## src/rtl/arp_pkg.sv

```systemverilog
// Shared definitions for the ARP transmit scheduler: FSM state encoding and
// the one-bit ARP operation codes used on the rx/tx type signals.
package arp_pkg;

    // Scheduler states
    localparam logic [1:0] ST_IDLE       = 2'd0;
    localparam logic [1:0] ST_WAIT_DONE  = 2'd1;
    localparam logic [1:0] ST_WAIT_REPLY = 2'd2;

    // ARP operation codes as carried on arp_rx_type / arp_tx_type
    localparam logic ARP_TYPE_REQ = 1'b0;
    localparam logic ARP_TYPE_REP = 1'b1;

endpackage

```

## src/rtl/key_edge_sync.sv

```systemverilog
// Two-flop synchroniser for the asynchronous touch key followed by an edge
// register; pulse_o is high for one cycle after a synchronised rising edge.
module key_edge_sync (
    input  logic clk,
    input  logic rst,
    input  logic din_i,
    output logic pulse_o
);

    // sync_q[0..1] form the synchroniser, sync_q[2] holds the previous level
    logic [2:0] sync_q;

    // Shift the key level through the synchroniser and edge register
    always_ff @(posedge clk) begin
        // NOTE: sequential state uses non-blocking assignments so every flop
        // samples the pre-edge value of its neighbour, giving a real shift chain.
        if (rst) begin
            sync_q <= '0;
        end else begin
            sync_q <= {sync_q[1:0], din_i};
        end
    end

    assign pulse_o = sync_q[1] & ~sync_q[2];

endmodule

```

## src/rtl/arp_tx_sched.sv

```systemverilog
// ARP transmit scheduler: merges key-triggered requests and rx-triggered
// replies onto one launch port, waits for tx completion (with watchdog),
// times out unanswered requests, retries, and reports resolved/failed.
// Optional feature: define ARP_AUTO_REQ_EN to queue a request on the first
// cycle after reset deasserts.
module arp_tx_sched
    import arp_pkg::*;
#(
    parameter int RETRY_CYC      = 125_000_000,
    parameter int MAX_RETRY      = 3,
    parameter int TX_TIMEOUT_CYC = 4096
) (
    input  logic                           clk,
    input  logic                           rst,
    input  logic                           touch_key_i,
    input  logic                           arp_rx_done_i,
    input  logic                           arp_rx_type_i,
    input  logic                           arp_tx_done_i,
    output logic                           arp_tx_en_o,
    output logic                           arp_tx_type_o,
    output logic                           arp_busy_o,
    output logic                           arp_resolved_o,
    output logic                           arp_fail_o,
    output logic [$clog2(MAX_RETRY+1)-1:0] retry_cnt_o
);

    localparam int CNT_W   = $clog2(MAX_RETRY + 1);
    localparam int TIMER_W = $clog2(RETRY_CYC + 1);
    localparam int WDOG_W  = $clog2(TX_TIMEOUT_CYC + 1);

    logic [1:0]         state_q,    state_d;
    logic               req_pend_q, req_pend_d;
    logic               rep_pend_q, rep_pend_d;
    logic               req_out_q,  req_out_d;
    logic               resolved_q, resolved_d;
    logic               fail_q,     fail_d;
    logic [CNT_W-1:0]   retry_q,    retry_d;
    logic [TIMER_W-1:0] timer_q,    timer_d;
    logic [WDOG_W-1:0]  wdog_q,     wdog_d;
    logic               tx_type_q,  tx_type_d;
    logic               tx_en_q;

    logic launch;
    logic launch_type;
    logic key_pulse;
    logic boot_req;
    logic rx_req;
    logic rx_rep;

    key_edge_sync u_key_sync (
        .clk     (clk),
        .rst     (rst),
        .din_i   (touch_key_i),
        .pulse_o (key_pulse)
    );

`ifdef ARP_AUTO_REQ_EN
    logic boot_q;

    // One-shot flag: high only for the first cycle after reset releases
    always_ff @(posedge clk) begin
        if (rst) begin
            boot_q <= 1'b1;
        end else begin
            boot_q <= 1'b0;
        end
    end

    assign boot_req = boot_q;
`else
    assign boot_req = 1'b0;
`endif

    assign rx_req = arp_rx_done_i & (arp_rx_type_i == ARP_TYPE_REQ);
    assign rx_rep = arp_rx_done_i & (arp_rx_type_i == ARP_TYPE_REP);

    // Next-state logic: launch arbitration, completion, reply timeout and retries
    always_comb begin
        // NOTE: every signal gets a default before the case so no path leaves
        // it unassigned, which would otherwise infer a latch.
        state_d     = state_q;
        req_out_d   = req_out_q;
        resolved_d  = resolved_q;
        fail_d      = fail_q;
        retry_d     = retry_q;
        timer_d     = (timer_q != '0) ? timer_q - TIMER_W'(1) : '0;
        launch      = 1'b0;
        launch_type = ARP_TYPE_REQ;

        case (state_q)
            ST_IDLE: begin
                // A pending reply always goes out before a pending request
                if (rep_pend_q) begin
                    launch      = 1'b1;
                    launch_type = ARP_TYPE_REP;
                    state_d     = ST_WAIT_DONE;
                end else if (req_pend_q) begin
                    launch      = 1'b1;
                    launch_type = ARP_TYPE_REQ;
                    req_out_d   = 1'b1;
                    resolved_d  = 1'b0;
                    fail_d      = 1'b0;
                    retry_d     = '0;
                    state_d     = ST_WAIT_DONE;
                end
            end
            ST_WAIT_DONE: begin
                if (arp_tx_done_i || (wdog_q == WDOG_W'(TX_TIMEOUT_CYC - 1))) begin
                    if (req_out_q) begin
                        state_d = ST_WAIT_REPLY;
                        // Only a finished request restarts the reply window;
                        // a reply sent mid-wait leaves the running timer alone.
                        if (tx_type_q == ARP_TYPE_REQ) begin
                            timer_d = TIMER_W'(RETRY_CYC);
                        end
                    end else begin
                        state_d = ST_IDLE;
                    end
                end
            end
            ST_WAIT_REPLY: begin
                if (rx_rep) begin
                    resolved_d = 1'b1;
                    req_out_d  = 1'b0;
                    state_d    = ST_IDLE;
                end else if (rep_pend_q) begin
                    launch      = 1'b1;
                    launch_type = ARP_TYPE_REP;
                    state_d     = ST_WAIT_DONE;
                end else if (timer_q == '0) begin
                    if (retry_q < CNT_W'(MAX_RETRY)) begin
                        retry_d     = retry_q + CNT_W'(1);
                        launch      = 1'b1;
                        launch_type = ARP_TYPE_REQ;
                        state_d     = ST_WAIT_DONE;
                    end else begin
                        fail_d    = 1'b1;
                        req_out_d = 1'b0;
                        state_d   = ST_IDLE;
                    end
                end
            end
            default: state_d = ST_IDLE;
        endcase

        // Pending flags: a new event in the launch cycle survives the clear
        rep_pend_d = (rep_pend_q & ~(launch & (launch_type == ARP_TYPE_REP))) | rx_req;
        req_pend_d = (req_pend_q & ~(launch & (launch_type == ARP_TYPE_REQ)))
                   | (key_pulse & ~req_out_q) | boot_req;

        // Watchdog restarts on every launch and saturates at the timeout
        if (launch) begin
            wdog_d = '0;
        end else if ((state_q == ST_WAIT_DONE) && (wdog_q != WDOG_W'(TX_TIMEOUT_CYC))) begin
            wdog_d = wdog_q + WDOG_W'(1);
        end else begin
            wdog_d = wdog_q;
        end

        tx_type_d = launch ? launch_type : tx_type_q;
    end

    // State and output registers with synchronous reset
    always_ff @(posedge clk) begin
        if (rst) begin
            state_q    <= ST_IDLE;
            req_pend_q <= 1'b0;
            rep_pend_q <= 1'b0;
            req_out_q  <= 1'b0;
            resolved_q <= 1'b0;
            fail_q     <= 1'b0;
            retry_q    <= '0;
            timer_q    <= '0;
            wdog_q     <= '0;
            tx_type_q  <= 1'b0;
            tx_en_q    <= 1'b0;
        end else begin
            state_q    <= state_d;
            req_pend_q <= req_pend_d;
            rep_pend_q <= rep_pend_d;
            req_out_q  <= req_out_d;
            resolved_q <= resolved_d;
            fail_q     <= fail_d;
            retry_q    <= retry_d;
            timer_q    <= timer_d;
            wdog_q     <= wdog_d;
            tx_type_q  <= tx_type_d;
            tx_en_q    <= launch;
        end
    end

    assign arp_tx_en_o    = tx_en_q;
    assign arp_tx_type_o  = tx_type_q;
    assign arp_busy_o     = (state_q != ST_IDLE);
    assign arp_resolved_o = resolved_q;
    assign arp_fail_o     = fail_q;
    assign retry_cnt_o    = retry_q;

endmodule

```

## config.mk

```make
export PLATFORM = ihp-sg13g2
export DESIGN_NAME = arp_tx_sched
export DESIGN_NICKNAME = d
export VERILOG_FILES = /design/src/rtl/arp_pkg.sv /design/src/rtl/key_edge_sync.sv /design/src/rtl/arp_tx_sched.sv
export SDC_FILE = /design/constraint.sdc
export NUM_CORES = 1
export LEC_CHECK = 0
export BUFFER_PORTS_ARGS = -buffer_cell sg13g2_buf_2
export CAP_MARGIN = 10
export CORE_UTILIZATION = 61
export DETAILED_ROUTE_END_ITERATION = 8
export HOLD_SLACK_MARGIN = 0.05
export PLACE_DENSITY = 0.82
export SLEW_MARGIN = 0
export SYNTH_ARGS = -nofsm -noshare
export SYNTH_HDL_FRONTEND = slang
export SYNTH_SLANG_ARGS = --single-unit
```

## constraint.sdc

```tcl
create_clock -name clk -period 2.47 [get_ports clk]
set_clock_uncertainty 0.05 [all_clocks]
set_input_delay 0.741 -clock clk [delete_from_list [all_inputs] [get_ports clk]]
set_output_delay 0.741 -clock clk [all_outputs]
set_load 0.1 [all_outputs]
```

# == Yosys cells after proc, flatten, opt, wreduce, memory -nomap -nowiden ==
# Cells that the tools add are included.
# totals
register_bits,54
input_bits,6
output_inout_bits,7
wordCells,110
# op_classes
n_addsub,3
magnitude_cmp,1
n_eq_ne,18
muxes,47
n_bitwise,16
n_reduce_logical,13
# ops
op,count
2-to-1 mux 27 bit,5
logical NOT 27 bit,1
nonzero test 27 bit,1
"subtractor 27 x 1 -> 27 bit, second input constant",1
2-to-1 mux 2 bit,13
2-to-1 mux 1 bit,22
"inequality test 2 bit, second input constant",9
AND reduction 7 bit,2
"adder 13 x 1 -> 13 bit, second input constant",1
"== test 13 x 12 -> 1 bit, second input constant",1
"inequality test 13 bit, second input constant",1
"inequality test 3 bit, second input constant",4
one-hot mux 1 bit (2 select lines),5
AND 1 bit,8
NOT 1 bit,6
one-hot mux 2 bit (3 select lines),1
AND reduction 6 bit,1
"inequality test 4 bit, second input constant",1
one-hot mux 2 bit (2 select lines),1
AND reduction 4 bit,1
nonzero test 2 bit,2
AND reduction 3 bit,1
"adder 2 x 1 -> 2 bit, second input constant",1
"== test 2 x 1 -> 1 bit, second input constant",1
7 further kinds,8

# == Logic depth before layout (Yosys ltp) ==
# logic_depth
depth_word,10
ltp_mapped,8
depth_no_buf,6

# == Hierarchy ==
# Synthesis repeated with hierarchy kept, for this count alone.
# hier_totals
cells_unflattened,285
hier_area_um2,4940.5
# by_module_without_submodules
module,instances,cells_per_inst,area_each_um2,seq_area_each_um2
arp_tx_sched,1,277,4742.8,2498.4
key_edge_sync,1,8,197.8,147.0

# == Worst setup path after synthesis ==
# Ideal clock, no wire load.
# synth_path
path_kind,input to register
start,input port arp_rx_type_i
end,register wdog_q[10]
setup_time_ps,122
arrival_time_ps,1431
required_ps,2298
slack_ps,867
cell_stages,6
n_path_buf,1
path_cell_list,nand2_1 and2_1 o21ai_1 nand4_1 buf_2 nor2_1
# synth_via
elab_chain_len,4
# synth_lines
item,line_no,text
start: declaration,arp_tx_sched.sv:17,"input logic arp_rx_type_i,"
AND 1 bit,arp_tx_sched.sv:75,assign rx_rep = arp_rx_done_i & (arp_rx_type_i == ARP_TYPE_REP);
2-to-1 mux 1 bit,arp_tx_sched.sv:122,if (rx_rep) begin
one-hot mux 1 bit (2 select lines),arp_tx_sched.sv:90,case (state_q)
OR reduction 2 bit (no source line),n/a,
end signal: assignment,arp_tx_sched.sv:186,wdog_q <= wdog_d;
end: declaration,arp_tx_sched.sv:39,"logic [WDOG_W-1:0] wdog_q, wdog_d;"
# No other way between the ends.
# A chain may end at the register's enable or synchronous reset.

# == Final worst setup path ==
# layout_path
start,register timer_q[20]
end,register timer_q[11]
# layout_via
elab_chain_len,6
# layout_lines
item,line_no,text
start: declaration,arp_tx_sched.sv:38,"logic [TIMER_W-1:0] timer_q, timer_d;"
start signal: assignment,arp_tx_sched.sv:185,timer_q <= timer_d;
nonzero test 27 bit (*),arp_tx_sched.sv:86,timer_d = (timer_q != '0) ? timer_q - TIMER_W'(1) : '0;
2-to-1 mux 27 bit (*),arp_tx_sched.sv:86,
2-to-1 mux 27 bit,arp_tx_sched.sv:113,if (tx_type_q == ARP_TYPE_REQ) begin
2-to-1 mux 27 bit,arp_tx_sched.sv:109,if (req_out_q) begin
2-to-1 mux 27 bit,arp_tx_sched.sv:108,if (arp_tx_done_i || (wdog_q == WDOG_W'(TX_TIMEOUT_CYC - 1))) begin
2-to-1 mux 27 bit (*),arp_tx_sched.sv:90,
# Every way passes the cells marked *; elsewhere a longest branch is shown, timed or not.

==> results.ini <==
[run_status]
outcome = finished, final reports clean

[place]
place_congestion = 0.4694
place_inst = 356
numPortBuffers = 12
dp_hpwl_mm = 5.461

[power_and_ir_drop]
sw_frac_of_total_pct = 27.33
power_frac_comb_pct = 28.0
clockPowerShare_pct = 12.5
leakage_nw = 164.2
power.density_nw_per_um2 = 449.7
seqPwrFrac_pct = 59.5
internal-power_mw = 1.831
peakVddDrop_uv = 3622
p_sw_uw = 688.6

[setup_path]
crit_path_start_kind = register
slowest_delay_ps = 350
endpoint = timer_q[11]$_SDFF_PP0_
cp.depth = 6
worstPathRequired_ps = 2520
critical_path_arrival_ps = 1800
cp_top_family = simple AND/OR/NAND/NOR gates
path_cells = nor4_2, nand4_1, nor3_2, or2_1, buf_1, o21ai_1
timing.rr.start = timer_q[20]$_SDFF_PP0_
crit_path_max_fanout = 8
crit_buf_inv = 1
crit_path_end_kind = register
cp_slowest_cell = nand4_1
crit_type = register to register
cp-startpoint = timer_q[20]$_SDFF_PP0_
reg2reg_depth = 6
reg2reg_to = timer_q[11]$_SDFF_PP0_
reg2reg_slack_ps = 720

[clock_tree]
htreeDepth = 3
numCtsBuffers = 9
cts.sinks = 54
cts_setup_buffers = 0
cts_tree = built
cts_root_buffer = buf_4
cts_hold_buf = 0
clk_latency_ps = 230
ctsLongestPathBuffers = 2
path_clk_slew_ps = 50
post_cts_resized = 0

[drt]
first_pass_iters = 4
wl_per_cell_um = 19.58
drtIter0Drc = 98
drt-total-wl_mm = 7.185
ant_nets = 0
vias = 2111
vias_per_cell = 5.752
drc = 0

[floorplanning]
core_area_um2 = 7845
n_tap_cell = 0
die_h_um = 125.9
start_util_pct = 64.27
die_w_um = 125.9
rows = 23
boundaryPins = 13
die_area_um2 = 15850

[synth]
yosysSeqAreaShare_pct = 52.47
synth_area_leaders = dfrbpq_1 (52%), nor3_1 (5.2%), xnor2_1 (4.6%)
yosysMostFrequentCell = dfrbpq_1
yosysTopAreaCell = dfrbpq_1
yosys-top-cells-count = dfrbpq_1 (54), nor3_1 (29), nor2_1 (23), nand2_1 (19), o21ai_1 (18)
syn_area_per_cell_um2 = 17.33
synth_top_flop_cell = dfrbpq_1
yosys_warnings = 1
yosys.cell_types.count = 33
synth_top_area_share_pct = 52.47
ys_ff_latch = 54
synthCells = 291
syn_area_um2 = 5042

[grt]
grt_max_degree = 9
grt-ovfl-total = 0
grt_usage_pct = 6.643
grt_pass1_wl_mm = 11.95
antenna_found_initial = 0
grt_pass1_vias = 2121

[final_layout]
regArea_um2 = 2645
multiInputGateArea_um2 = 2159
layout-drive-gt1-share_pct = 7.357
final_net_count = 373
area_growth_pct = 11.12
antenna_cells = 0
final_cells = 367
num-fill-cells = 367

[sta]
drv_slew = 0
finalHoldViolations = 0
rsz0062_at_grt = no
drv_fanout = 0
period_minus_slack_ps = 1750
slew_headroom_pct = 83.35
worstMarginPinSlew_ps = 417.5
timing.final.crit_share_pct = 70.86
tns_ps = 0
setup_viol = 0
timing.fmax_mhz = 571.3

[run]
maxCapViolCount = 0

[worst_hold_path]
min_path_type = register to register

==> layout make-up <==
cell class / count / share of cell area [%]
repair buffers: 23 / 3.368
clock buffers: 9 / 2.332
flip-flops and latches: 54 / 47.22
inverters: 14 / 1.360
tie cells: 54 / 6.995
clock inverters: 2 / 0.1943
multi-input cells: 211 / 38.54
==> layout by cell type (no fill, tap or decap), drive strengths merged <==
| cell | count |
|---|---|
| buf | 32 |
| nor2 | 23 |
| nor3 | 30 |
| or2 | 6 |
| tiehi | 54 |
| nand3 | 15 |
| and2 | 5 |
| nand4 | 4 |
| mux2 | 5 |
| or4 | 2 |
| a21oi | 14 |
| inv | 16 |
| nor2b | 11 |
| and3 | 2 |
| or3 | 3 |
| nor4 | 15 |
| nand2b | 5 |
| xor2 | 10 |
| o21ai | 18 |
| nand2 | 20 |
| a221oi | 2 |
| dfrbpq | 54 |
| nand3b | 1 |
| xnor2 | 16 |
| a21o | 3 |
| a22oi | 1 |
==> metal layers <==
metal / GRT usage [%] / routed length, um / vias to the layer above
Metal5: 0 / 0 / -
Metal4: 0 / 153 / 0
Metal3: 9.720 / 2954 / 48
Metal2: 17.87 / 4077 / 917
Metal1: - / - / 1146
==> through the flow <==
step           cell area, um2  worst slack, ps  util [%]  hold WS, ps  total power, mW
3_5_place_dp             5461            530.1     69.61        204.8            2.213
4_1_cts                  5603            725.0     71.42        220.0            2.523
2_1_floorplan            5427            867.5         -        196.4            2.091
3_3_place_gp             5461            600.9     69.61        205.1            2.175
6_report                 5603            719.7     71.42        217.6            2.520
5_1_grt                  5603            598.3     71.42        228.9            2.644
==> state kept, by name (all words and copies together) (netlist names) <==
| name | count |
|---|---|
| arp_tx_type_o | 1 |
| arp_tx_en_o | 1 |
| arp_resolved_o | 1 |
| req_pend_q | 1 |
| rep_pend_q | 1 |
| u_key_sync.sync_q | 3 |
| arp_fail_o | 1 |
| retry_cnt_o | 2 |
| timer_q | 27 |
| wdog_q | 13 |
| req_out_q | 1 |
| state_q | 2 |
==> cell families (layout without fill, tap and decap cells) <==
logic type	count (synthesis)	after routing	synth area share [%]
AO/OA/AOI/OAI	38	38	7.304
flip-flops	54	54	52.47
XOR/XNOR	26	26	7.485
multiplexers	5	5	1.799
AND/OR/NAND/NOR	142	142	26.23
other	1	54	0.1439
buffers and inverters	25	48	4.570
==> power by group through the flow <==
stage               Clock (mW)  Sequential (mW)  Combinational, mW
finish                   0.315             1.50              0.706
global placement             0             1.51              0.667
floorplan                    0             1.50              0.592
global route             0.356             1.51              0.777
detailed placement           0             1.52              0.697
CTS                      0.325             1.50              0.701
==> worst min-delay path by stage <==
stage,from,to,cells past startpoint
final,u_key_sync.sync_q[0]$_SDFF_PP0_,u_key_sync.sync_q[1]$_SDFF_PP0_,1
after global routing,u_key_sync.sync_q[0]$_SDFF_PP0_,u_key_sync.sync_q[1]$_SDFF_PP0_,1
after CTS,u_key_sync.sync_q[0]$_SDFF_PP0_,u_key_sync.sync_q[1]$_SDFF_PP0_,1
after detailed placement,u_key_sync.sync_q[0]$_SDFF_PP0_,u_key_sync.sync_q[1]$_SDFF_PP0_,1
after global placement,u_key_sync.sync_q[0]$_SDFF_PP0_,u_key_sync.sync_q[1]$_SDFF_PP0_,1
after floorplan,u_key_sync.sync_q[0]$_SDFF_PP0_,u_key_sync.sync_q[1]$_SDFF_PP0_,1
(Power assumes the default switching activity.)
